<file path="src/rtl/mem_port_arbiter_pkg.sv">
// Shared definitions for the memory port arbiter: FSM state encodings,
// requester select codes and default parameter values.
package mem_port_arbiter_pkg;

  typedef enum logic [1:0] {
    IDLE   = 2'b00,
    ACCESS = 2'b01,
    RESP   = 2'b10
  } state_t;

  localparam logic SEL_IF = 1'b0;
  localparam logic SEL_D  = 1'b1;

  localparam int MEM_LAT_DEFAULT = 2;
  localparam int DW_DEFAULT      = 16;

endpackage

</file>
<file path="src/rtl/mem_port_arbiter_if.sv">
// Bundle of requester handshakes and memory-side controls around the
// arbiter. The slave modport is the arbiter's view; master is the
// requester/memory side view.
interface mem_port_arbiter_if
  import mem_port_arbiter_pkg::*;
#(
  parameter int DW = DW_DEFAULT
) ();

  logic          if_req;
  logic          if_ack;
  logic [DW-1:0] if_rdata;
  logic          d_req;
  logic          d_we;
  logic          d_ack;
  logic [DW-1:0] d_rdata;
  logic          addr_sel;
  logic          mem_en;
  logic          mem_we;
  logic [DW-1:0] mem_rdata;
  logic          busy;

  modport slave (
    input  if_req, d_req, d_we, mem_rdata,
    output if_ack, if_rdata, d_ack, d_rdata, addr_sel, mem_en, mem_we, busy
  );

  modport master (
    output if_req, d_req, d_we, mem_rdata,
    input  if_ack, if_rdata, d_ack, d_rdata, addr_sel, mem_en, mem_we, busy
  );

endinterface

</file>
<file path="src/rtl/mem_port_arbiter.sv">
// Arbitrates the single memory port between instruction fetch and
// load/store. Each grant runs a fixed MEM_LAT-cycle access followed by a
// one-cycle ack to the winner. Every output comes from registered state.
module mem_port_arbiter
  import mem_port_arbiter_pkg::*;
#(
  parameter int MEM_LAT = MEM_LAT_DEFAULT,
  parameter int DW      = DW_DEFAULT
) (
  input logic             clk,
  input logic             reset,
  mem_port_arbiter_if.slave bus
);

  // The counter starts at 0 on entry to ACCESS, so this value marks the
  // final access cycle.
  localparam logic [2:0] LAST_CNT = 3'(MEM_LAT - 1);

  state_t        state;
  state_t        state_next;
  logic [2:0]    cnt;
  logic          gnt;
  logic          last_grant;
  logic          we_l;
  logic          addr_sel_q;
  logic [DW-1:0] if_rdata_q;
  logic [DW-1:0] d_rdata_q;
  logic          any_req;
  logic          grant_sel;

  // Round-robin winner selection and next-state decode.
  always_comb begin
    any_req    = bus.if_req | bus.d_req;
    grant_sel  = bus.d_req;
    state_next = state;
    if (bus.if_req && bus.d_req) begin
      grant_sel = ~last_grant;
    end
    case (state)
      IDLE:    if (any_req) state_next = ACCESS;
      ACCESS:  if (cnt == LAST_CNT) state_next = RESP;
      RESP:    state_next = IDLE;
      default: state_next = IDLE;
    endcase
  end

  // State register; reset aborts any access in flight.
  always_ff @(posedge clk) begin
    if (reset) begin
      state <= IDLE;
    end else begin
      state <= state_next;
    end
  end

  // Grant bookkeeping, latency counter and read-data capture.
  always_ff @(posedge clk) begin
    if (reset) begin
      cnt        <= 3'd0;
      gnt        <= SEL_IF;
      last_grant <= SEL_D;
      we_l       <= 1'b0;
      addr_sel_q <= 1'b0;
      if_rdata_q <= '0;
      d_rdata_q  <= '0;
    end else begin
      case (state)
        IDLE: begin
          if (any_req) begin
            gnt        <= grant_sel;
            last_grant <= grant_sel;
            addr_sel_q <= grant_sel;
            we_l       <= grant_sel & bus.d_we;
            cnt        <= 3'd0;
          end
        end
        ACCESS: begin
          cnt <= cnt + 3'd1;
          if (cnt == LAST_CNT && !we_l) begin
            if (gnt == SEL_D) begin
              d_rdata_q <= bus.mem_rdata;
            end else begin
              if_rdata_q <= bus.mem_rdata;
            end
          end
        end
        default: begin
        end
      endcase
    end
  end

  assign bus.mem_en   = (state == ACCESS);
  assign bus.mem_we   = (state == ACCESS) && we_l;
  assign bus.busy     = (state != IDLE);
  assign bus.if_ack   = (state == RESP) && (gnt == SEL_IF);
  assign bus.d_ack    = (state == RESP) && (gnt == SEL_D);
  assign bus.addr_sel = addr_sel_q;
  assign bus.if_rdata = if_rdata_q;
  assign bus.d_rdata  = d_rdata_q;

endmodule
</file>
<file path="src/flat_wrapper.sv">
// flat-port wrapper written by rule: the top's interface ports become plain ports
module mem_port_arbiter_flat import mem_port_arbiter_pkg::*;
#(
  parameter int MEM_LAT = MEM_LAT_DEFAULT,
  parameter int DW      = DW_DEFAULT
)
  (clk, reset, bus_if_req, bus_d_req, bus_d_we, bus_mem_rdata, bus_if_ack, bus_if_rdata, bus_d_ack, bus_d_rdata, bus_addr_sel, bus_mem_en, bus_mem_we, bus_busy);
  mem_port_arbiter_if #(.DW(DW)) bus_i ();
  input logic clk;
  input logic reset;
  input wire logic [$bits(bus_i.if_req)-1:0] bus_if_req;
  input wire logic [$bits(bus_i.d_req)-1:0] bus_d_req;
  input wire logic [$bits(bus_i.d_we)-1:0] bus_d_we;
  input wire logic [$bits(bus_i.mem_rdata)-1:0] bus_mem_rdata;
  output wire logic [$bits(bus_i.if_ack)-1:0] bus_if_ack;
  output wire logic [$bits(bus_i.if_rdata)-1:0] bus_if_rdata;
  output wire logic [$bits(bus_i.d_ack)-1:0] bus_d_ack;
  output wire logic [$bits(bus_i.d_rdata)-1:0] bus_d_rdata;
  output wire logic [$bits(bus_i.addr_sel)-1:0] bus_addr_sel;
  output wire logic [$bits(bus_i.mem_en)-1:0] bus_mem_en;
  output wire logic [$bits(bus_i.mem_we)-1:0] bus_mem_we;
  output wire logic [$bits(bus_i.busy)-1:0] bus_busy;
  assign bus_i.if_req = bus_if_req;
  assign bus_i.d_req = bus_d_req;
  assign bus_i.d_we = bus_d_we;
  assign bus_i.mem_rdata = bus_mem_rdata;
  assign bus_if_ack = bus_i.if_ack;
  assign bus_if_rdata = bus_i.if_rdata;
  assign bus_d_ack = bus_i.d_ack;
  assign bus_d_rdata = bus_i.d_rdata;
  assign bus_addr_sel = bus_i.addr_sel;
  assign bus_mem_en = bus_i.mem_en;
  assign bus_mem_we = bus_i.mem_we;
  assign bus_busy = bus_i.busy;
  mem_port_arbiter #(.MEM_LAT(MEM_LAT), .DW(DW)) u_core (.clk(clk), .reset(reset), .bus(bus_i));
endmodule
</file>
<file path="config.mk">
export PLATFORM = ihp-sg13g2
export DESIGN_NAME = mem_port_arbiter_flat
export DESIGN_NICKNAME = d
export VERILOG_FILES = /design/src/rtl/mem_port_arbiter_pkg.sv /design/src/rtl/mem_port_arbiter_if.sv /design/src/rtl/mem_port_arbiter.sv /design/src/flat_wrapper.sv
export SDC_FILE = /design/constraint.sdc
export NUM_CORES = 1
export LEC_CHECK = 0
export ABC_AREA = 1
export BUFFER_PORTS_ARGS = -buffer_cell sg13g2_buf_2
export CELL_PAD_IN_SITES_DETAIL_PLACEMENT = 2
export CELL_PAD_IN_SITES_GLOBAL_PLACEMENT = 2
export CORE_AREA = 22 22 127 130
export CTS_CLUSTER_DIAMETER = 80
export DETAILED_ROUTE_END_ITERATION = 8
export DIE_AREA = 0 0 149 152
export GPL_ROUTABILITY_DRIVEN = 1
export GPL_TIMING_DRIVEN = 1
export PLACE_DENSITY = 0.95
export SLEW_MARGIN = 10
export SYNTH_ARGS = -nofsm -noshare
export SYNTH_HDL_FRONTEND = slang
export SYNTH_SLANG_ARGS = --single-unit
</file>
<file path="constraint.sdc">
create_clock -name clk -period 2.45 [get_ports clk]
set_clock_uncertainty 0.05 [all_clocks]
set_input_delay 0 -clock clk [delete_from_list [all_inputs] [get_ports clk]]
set_output_delay 0 -clock clk [all_outputs]
set_load 0.005 [all_outputs]
</file>
# [After elaboration in Yosys (flattened, before gate mapping)]
# Cells that the tools add are included.
[classes] add_sub_neg=1 eq_ne=5 muxes=6 n_bitwise=4 reduce_logical=14
[op_table] operator="$pmux W3 S2" count=1
[op_table] operator="$reduce_and A2 Y1" count=3
[op_table] operator="$reduce_and A3 Y1" count=2
[op_table] operator="$logic_and A1 B1 Y1" count=5
[op_table] operator="$mux W2" count=2
[op_table] operator="$ne A2 B1 Y1 const B" count=2
[op_table] operator="$pmux W2 S2" count=1
[op_table] operator="$reduce_bool A2 Y1" count=2
[op_table] operator="$add A3 B1 Y3 const B" count=1
[op_table] operator="$eq A3 B1 Y1 const B" count=1
[op_table] operator="$mux W3" count=1
[op_table] operator="$eq A2 B1 Y1 const B" count=1
[op_table] operator="$eq A2 B2 Y1 const B" count=1
[op_table] operator="$logic_not A2 Y1" count=1
[op_table] operator="$not A1 Y1" count=2
[op_table] operator="$and A1 B1 Y1" count=1
[op_table] operator="$logic_not A1 Y1" count=1
[op_table] operator="$mux W1" count=1
[op_table] operator="$or A1 B1 Y1" count=1
[word_totals] register_bits=40 input_bits=21 output_inout_bits=38 elab_cells=37

# [Logic depth before layout (Yosys ltp)]
# Gate-level depths: netlist of run 1.
[depth] ltp_word=3 mapped_depth=8 mapped_depth_nobuf=7

# [Worst setup path before layout of run 1]
# OpenSTA, ideal clock, no wires.
[synth_path] path_type="flip-flop to flip-flop" start="register u_core.cnt[0]" end="register u_core.if_rdata_q[14], in the netlist u_core.bus.if_rdata[14]" setup_time_ns=0.118 arrival_time_ns=0.789 t_required_ns=2.282 setup_slack_ns=1.494 path_stages_with_launch=8 path_buffers=1 period_less_slack_ns=0.956 path_cell_list="dfrbpq_1 > inv_4 > nor3_2 > nand2_2 > nor2_2 > buf_8 > nand2_1 > nor2b_1"
[synth_between] elab_chain_len=3
[synth_rtl] element="start, declared" line="mem_port_arbiter.sv:21" source="logic [2:0] cnt;"
[synth_rtl] element="start signal, assigned" line="mem_port_arbiter.sv:78" source="cnt <= cnt + 3'd1;"
[synth_rtl] element="$eq A3 B1 Y1" line="mem_port_arbiter.sv:79" source="if (cnt == LAST_CNT && !we_l) begin"
[synth_rtl] element="$logic_and A1 B1 Y1" line="mem_port_arbiter.sv:79"
[synth_rtl] element="$reduce_and A3 Y1 (no line)"
[synth_rtl] element="end signal, assigned" line="mem_port_arbiter.sv:83" source="if_rdata_q <= bus.mem_rdata;"
[synth_rtl] element="end, declared" line="mem_port_arbiter.sv:26" source="logic [DW-1:0] if_rdata_q;"
# Every way passes these cells.
# A chain may end at the register's enable or synchronous reset.

# [Worst setup path after layout of run 1]
[layout_path] start="register u_core.cnt[0]" end="register u_core.if_rdata_q[15], in the netlist u_core.bus.if_rdata[15]"
# Same word-level chain as after synthesis.

==> metrics.txt, run 1 <==
Cells after Synth=between 200 and 300; initial antenna violation count=0; Design Power=between 0.001 and 0.0015 W; FF-to-FF path depth=7; root buffer cell=buf_4; largest net degree at the start of global routing=9; Final setup viols=0; status=completed; post-DP HPWL=7180 um; synthesized area per cell=around 14 um^2; #FFs+latches synth=40; WL final=9840 um; hold path endpoint=u_core.we_l$_SDFFE_PP0P_; Slew headroom=0.900; Arr. time, crit path=roughly 1.3 ns; LEAKAGE=roughly 390 nW; post-synthesis compound-gate area fraction=0.0243; via count=1856; Final period util=0.513; GRT Metal4 Usage=0; Max Freq=approximately 800 MHz; GRT busiest layer=Metal2; max_cap viols=0; YS warnings=1; CTS tree=built; Slew Limit Fails=0; vias per cell=between 4 and 5; post-synthesis simple-gate area fraction=0.333; First-pass DRT Iterations=4; GRT Total Usage=0.0609; CTS Sinks=40; Worst Path Required=between 2 and 3 ns; Worst-Skew Late Latency=between 0.2 and 0.25 ns; CTS Buf Count=9; Reg2Reg Launch Point=u_core.cnt[0]$_SDFFE_PP0P_; worst-path cell chain=inv_4, nor3_2, nand3_1, buf_1, nand2_1, nand2_1, nor2b_1; FF-to-FF setup slack=between 1 and 1.5 ns; Rows=28; synthesized area=roughly 0.0037 mm^2; Hold Path Class=input pin to register; sequential-to-total area share from yosys stat=0.524; setup tns final=0 ns; post-synth cell types=20; H-tree depth=3; share of layout cells above drive strength 1=0.200; Chip Height=152 um; Routed WL per cell=roughly 25 um; Final Hold Vio Count=0; GPL Wtd Cong=approximately 0.5; I/O Buffers=58; Slew @ Worst Pin=around 0.25 ns; Initial Util=0.337; Max stage delay on crit path=between 0.2 and 0.3 ns; CTS Buffer Depth=2; layout net count=between 400 and 500; number of DRC markers in iteration 0=68; max-fanout violation count=0; global-route wire length before repair=between 10000 and 15000 um; XOR/XNOR Fraction of Synth Area=0; io pins=59; die width=~150 um; post-layout min period=~1.3 ns; Crit-path slowest cell=nand3_1; n_taps=0; vias in the first global route=around 2100; largest family of logic cells by synthesized area=simple AND/OR/NAND/NOR gates; largest area contributor in the netlist=dfrbpq_1; CP Max Fanout=7; core footprint=between 0.01 and 0.015 mm^2; Routed Antenna Nets=0; reg2reg end=u_core.bus.if_rdata[15]$_SDFFE_PP0P_; most used cell, CP=nand2_1; top cells by area, synth=dfrbpq_1, nand2_1, inv_1; Remaining DRCs=0; crit end category=register; worst vdd ir=about 3.0 mV; clock slew at the register clock pins of the worst setup and hold paths=~0.04 ns; hold path startpoint=bus_if_req; GRT Metal2 Usage=0.176; RSZ-0062 raised after global routing=no; synth-to-layout area growth=33.3%; die area=0.0226 mm^2; type of the worst setup path=register to register; share of the synthesized area in the top cell type=0.524; Pwr per Cell Area=about 270 mW/mm^2; fillers=roughly 780; Ant. Diodes=0; Metal3 Usage GRT=0.0783; worst hold path depth=6; Hold WS=around 0.056 ns; GR Overflow Total=0; CP Launch Type=register; post-synthesis mux area share=0
==> layer usage <==
layer   up-vias  share of wire  wire length (um)
Metal4        0         0.0023                23
Metal5        -              0                 0
Metal1     1032              -                 -
Metal2      816           0.63              6230
Metal3        8           0.36              3590
==> cells in the final DEF (no fill, tap or decap), types with 4 or more instances in the layout <==
cell and instances:
dlygate4sd3_1 20, dfrbpq_1 40, nor2b_1 33, buf_1 13
a21oi_1 8, nand3_1 4, buf_2 58, inv_1 55
nand2_2 7, buf_4 9, nor3_1 5, nand2_1 96
tiehi 40, nor2_1 4
==> registers in the layout (all words and copies together), names as in the netlist <==
name / cells
u_core.last_grant: 1
u_core.cnt: 3
u_core.gnt: 1
u_core.we_l: 1
u_core.state: 2
u_core.bus.d_rdata: 16
u_core.bus.if_rdata: 16
==> how the worst max path moves through the flow <==
stage,from,end
2_1_floorplan,u_core.cnt[0]$_SDFFE_PP0P_,u_core.bus.if_rdata[14]$_SDFFE_PP0P_
3_3_place_gp,u_core.cnt[0]$_SDFFE_PP0P_,u_core.bus.if_rdata[1]$_SDFFE_PP0P_
3_5_place_dp,u_core.cnt[0]$_SDFFE_PP0P_,u_core.bus.if_rdata[1]$_SDFFE_PP0P_
4_1_cts,u_core.cnt[0]$_SDFFE_PP0P_,u_core.bus.if_rdata[1]$_SDFFE_PP0P_
5_1_grt,u_core.cnt[0]$_SDFFE_PP0P_,u_core.bus.if_rdata[15]$_SDFFE_PP0P_
6_report,u_core.cnt[0]$_SDFFE_PP0P_,u_core.bus.if_rdata[15]$_SDFFE_PP0P_
==> cells in the mapped netlist <==
library cell / number
inv_4: 1
inv_1: 55
nand2_2: 7
nor2_1: 4
nor3_2: 2
inv_2: 1
buf_1: 3
nor3_1: 5
nand2_1: 96
buf_2: 2
nor2_2: 2
buf_8: 2
tiehi: 1
nor2b_1: 33
buf_4: 2
dfrbpq_1: 40
nand2b_1: 1
o21ai_1: 2
nand3_1: 4
a21oi_1: 8
==> power breakdown <==
group,internal [W],total (W),switching (W)
Clock,0.000135,0.000293,0.000158
Sequential,0.000916,0.000929,0.0000130
Combinational,0.0000630,0.000140,0.0000772
==> critical path: cells and delay by family, from the launching register on <==
family	cells	cell delay, ns
and+or+nand+nor	5	0.59
buffers and inverters	2	0.25
DFF	1	0.25
==> per-stage QoR <==
stage | worst slack [ns] | instance area [um^2] | util | cells
global route | 1.07 | 4980 | 0.450 | 401
CTS | 1.19 | 4970 | 0.448 | 400
floorplan | 1.49 | 4020 | - | 310
global placement | 1.26 | 4530 | 0.409 | 372
finish | 1.19 | 4980 | 0.450 | 401
detailed placement | 1.20 | 4530 | 0.409 | 372
==> cells by family after synthesis <==
| group | after synthesis |
|---|---|
| AO/OA/AOI/OAI | 10 |
| buffers and inverters | 66 |
| flip-flops | 40 |
| other | 1 |
| AND/OR/NAND/NOR | 154 |
==> repair_timing <==
item | in CTS | in global routing
gates resized for setup | 0 | 0
endpoints found under the hold margin | 36 | 1
hold buffers | 19 | 1
setup buffers | 0 | 0
==> cell type report <==
type / instances / area, um^2 / area share
flip-flops and latches: 40 / 1960 / 0.393
multi-input cells: 164 / 1340 / 0.268
repair buffers: 91 / 947 / 0.190
clock buffers: 9 / 131 / 0.0262
inverters: 57 / 318 / 0.0637
tie cells: 40 / 290 / 0.0583
(Power assumes the default switching activity.)
==> run 2, diff against run 1 <==
Settings changed: CORE_AREA 22 22 127 130 to 22 22 132 135, DIE_AREA 0 0 149 152 to 0 0 154 157, PLACE_DENSITY 0.95 to 0.89.
Clock period 2.45 ns to 1.25 ns, I/O delays scaled along.
==> run 2 against run 1 <==
Effect of this change:
- wire length shrank 6.0%
- via count is 0.22% lower
- combinational power grew 99%
- critical path type unchanged
==> metrics.txt, run 2 (synthesized netlist as in run 1, its figures left out) <==
status=completed; vias in the first global route=2133 (+2.5%); fin util=0.424 (-0.0261); initial antenna violation count=0 (unchanged); type of the worst setup path=register to register; CTS Buf Count=9 (unchanged); Max Used Layer=Metal4; Worst-Skew Late Latency=0.23 ns (about the same); most common cell after layout, fill and taps aside=nand2_1; GR Overflow Total=0 (unchanged); Pwr per Cell Area=519 mW/mm^2 (+90%); Remaining DRCs=0 (unchanged); Worst Path Required=1.31 ns (-1.19 ns); global-route wire length before repair=14500 um (-2.9%); First-pass DRT Iterations=4 (unchanged); largest net degree at the start of global routing=9 (unchanged); RSZ-0062 raised after global routing=no; post-DP HPWL=7250 um (+0.91%); Routed Antenna Nets=0 (unchanged); crit end category=register; vias per cell=4.50 (-2.9%); Slew headroom=0.928 (+0.0274); Hold Path Class=input pin to register; Slew Limit Fails=0 (unchanged); FF-to-FF path depth=6 (-1); LEAKAGE=448 nW (+14%); I/O Buffers=58 (unchanged); CTS Sinks=40 (unchanged); Rows=29 (+3.6%); die area=0.0242 mm^2 (+6.8%); total length of routed Metal3 wires=3890 um (+8.5%); WL final=9260 um (-6.0%); core footprint=0.0120 mm^2 (+8.8%); area occupied by registers=0.00196 mm^2 (unchanged); Ant. Diodes=0 (unchanged); highest-count cells in the layout ignoring fill and taps=nand2_1, buf_2, inv_1; Final period util=0.933 (+0.419); post-layout min period=1.17 ns (-0.0918 ns); Max Freq=858 MHz (+7.9%); Arr. time, crit path=1.23 ns (-0.08 ns); worst hold path depth=4 (-2); H-tree depth=3 (unchanged); Final Hold Vio Count=0 (unchanged); clock slew at the register clock pins of the worst setup and hold paths=0.04 ns (about the same); CP Launch Type=register; Hold WS=0.0200 ns (-0.0357 ns); root buffer cell=buf_4; number of DRC markers in iteration 0=52 (-24%); Slew @ Worst Pin=0.182 ns (-0.0687 ns); Routed WL per cell=22.5 um (-8.5%); Initial Util=0.310 (-0.0273); WL Metal2=5310 um (-15%); io pins=59 (unchanged); setup tns final=0 ns (unchanged); Chip Height=157 um (+3.3%); CTS Buffer Depth=2 (unchanged); max-fanout violation count=0 (unchanged); fillers=846 (+8.9%); Metal4 WL=49 um (+110%); share of layout cells above drive strength 1=0.221 (+0.0214); max_cap viols=0 (unchanged); worst vdd ir=5.11 mV (+68%); n_taps=0 (unchanged); CTS tree=built; CP Max Fanout=4 (-3); GRT Total Usage=0.0548 (-0.00607); GPL Wtd Cong=0.542 (+5.9%); synth-to-layout area growth=36.6%; die width=154 um (+3.4%); layout net count=435 (+2.6%); Final setup viols=0 (unchanged); area of the multi-input gates=0.00134 mm^2 (+0.54%); via count=1852 (-0.22%); Design Power=0.00265 W (+94%)
[run 2: cell count changes in the layout (fill, tap and decap cells not counted), sizes merged]
cell / previous run / this run
buf: 80 / 90
dlygate4sd3: 20 / 21
[run 2: where the power goes]
group	internal, W	switching (W)
registers	0.00180	0.0000248
logic	0.000131	0.000148
clock network	0.000264	0.000285
[run 2: final cells by class]
cell class	count	share of cell area
sequential	40	0.384
inverter	57	0.0629
clock buffer	9	0.0256
multi-input combinational	164	0.263
tie	40	0.0569
timing repair buffer	102	0.208
[run 2: critical path: stages (launching register included)]
cell	delay (ns)
dfrbpq_1	0.21
inv_2	0.06
nand2_2	0.08
nor2_2	0.08
nand3_1	0.11
a21oi_1	0.08
dlygate4sd3_1	0.38
[run 2: worst paths after layout]
kind	to	slack [ns]	start
hold / removal	u_core.bus.d_rdata[14]$_SDFFE_PP0P_	0.02	bus_mem_rdata[14]
setup reg to reg	u_core.gnt$_SDFFE_PP0P_	0.08	u_core.state[0]$_SDFFE_PP0P_
hold reg to reg	u_core.cnt[2]$_SDFFE_PP0P_	0.26	u_core.cnt[2]$_SDFFE_PP0P_
setup / recovery	u_core.gnt$_SDFFE_PP0P_	0.08	u_core.state[0]$_SDFFE_PP0P_
[run 2: what timing repair did]
item                                    in CTS  in global routing
gates resized for setup                      0                  6
hold buffers                                21                  0
setup buffers                                0                  6
hold endpoints to repair                    35                  0
endpoints found under the setup margin       0                 27
[run 2: per-layer routing]
| metal | track usage | vias to the layer above |
|---|---|---|
| Metal3 | 0.0847 | 8 |
| Metal1 | - | 1058 |
| Metal5 | 0 | - |
| Metal4 | 0 | 0 |
| Metal2 | 0.142 | 786 |
[run 2: stage by stage]
step	instances	setup WS [ns]	instance area, um^2
after floorplan	310	0.294	4020
after global placement	376	0.123	4570
after detailed placement	376	0.0527	4570
after CTS	406	0.00947	5040
after global routing	412	0.00611	5110
final	412	0.0842	5110
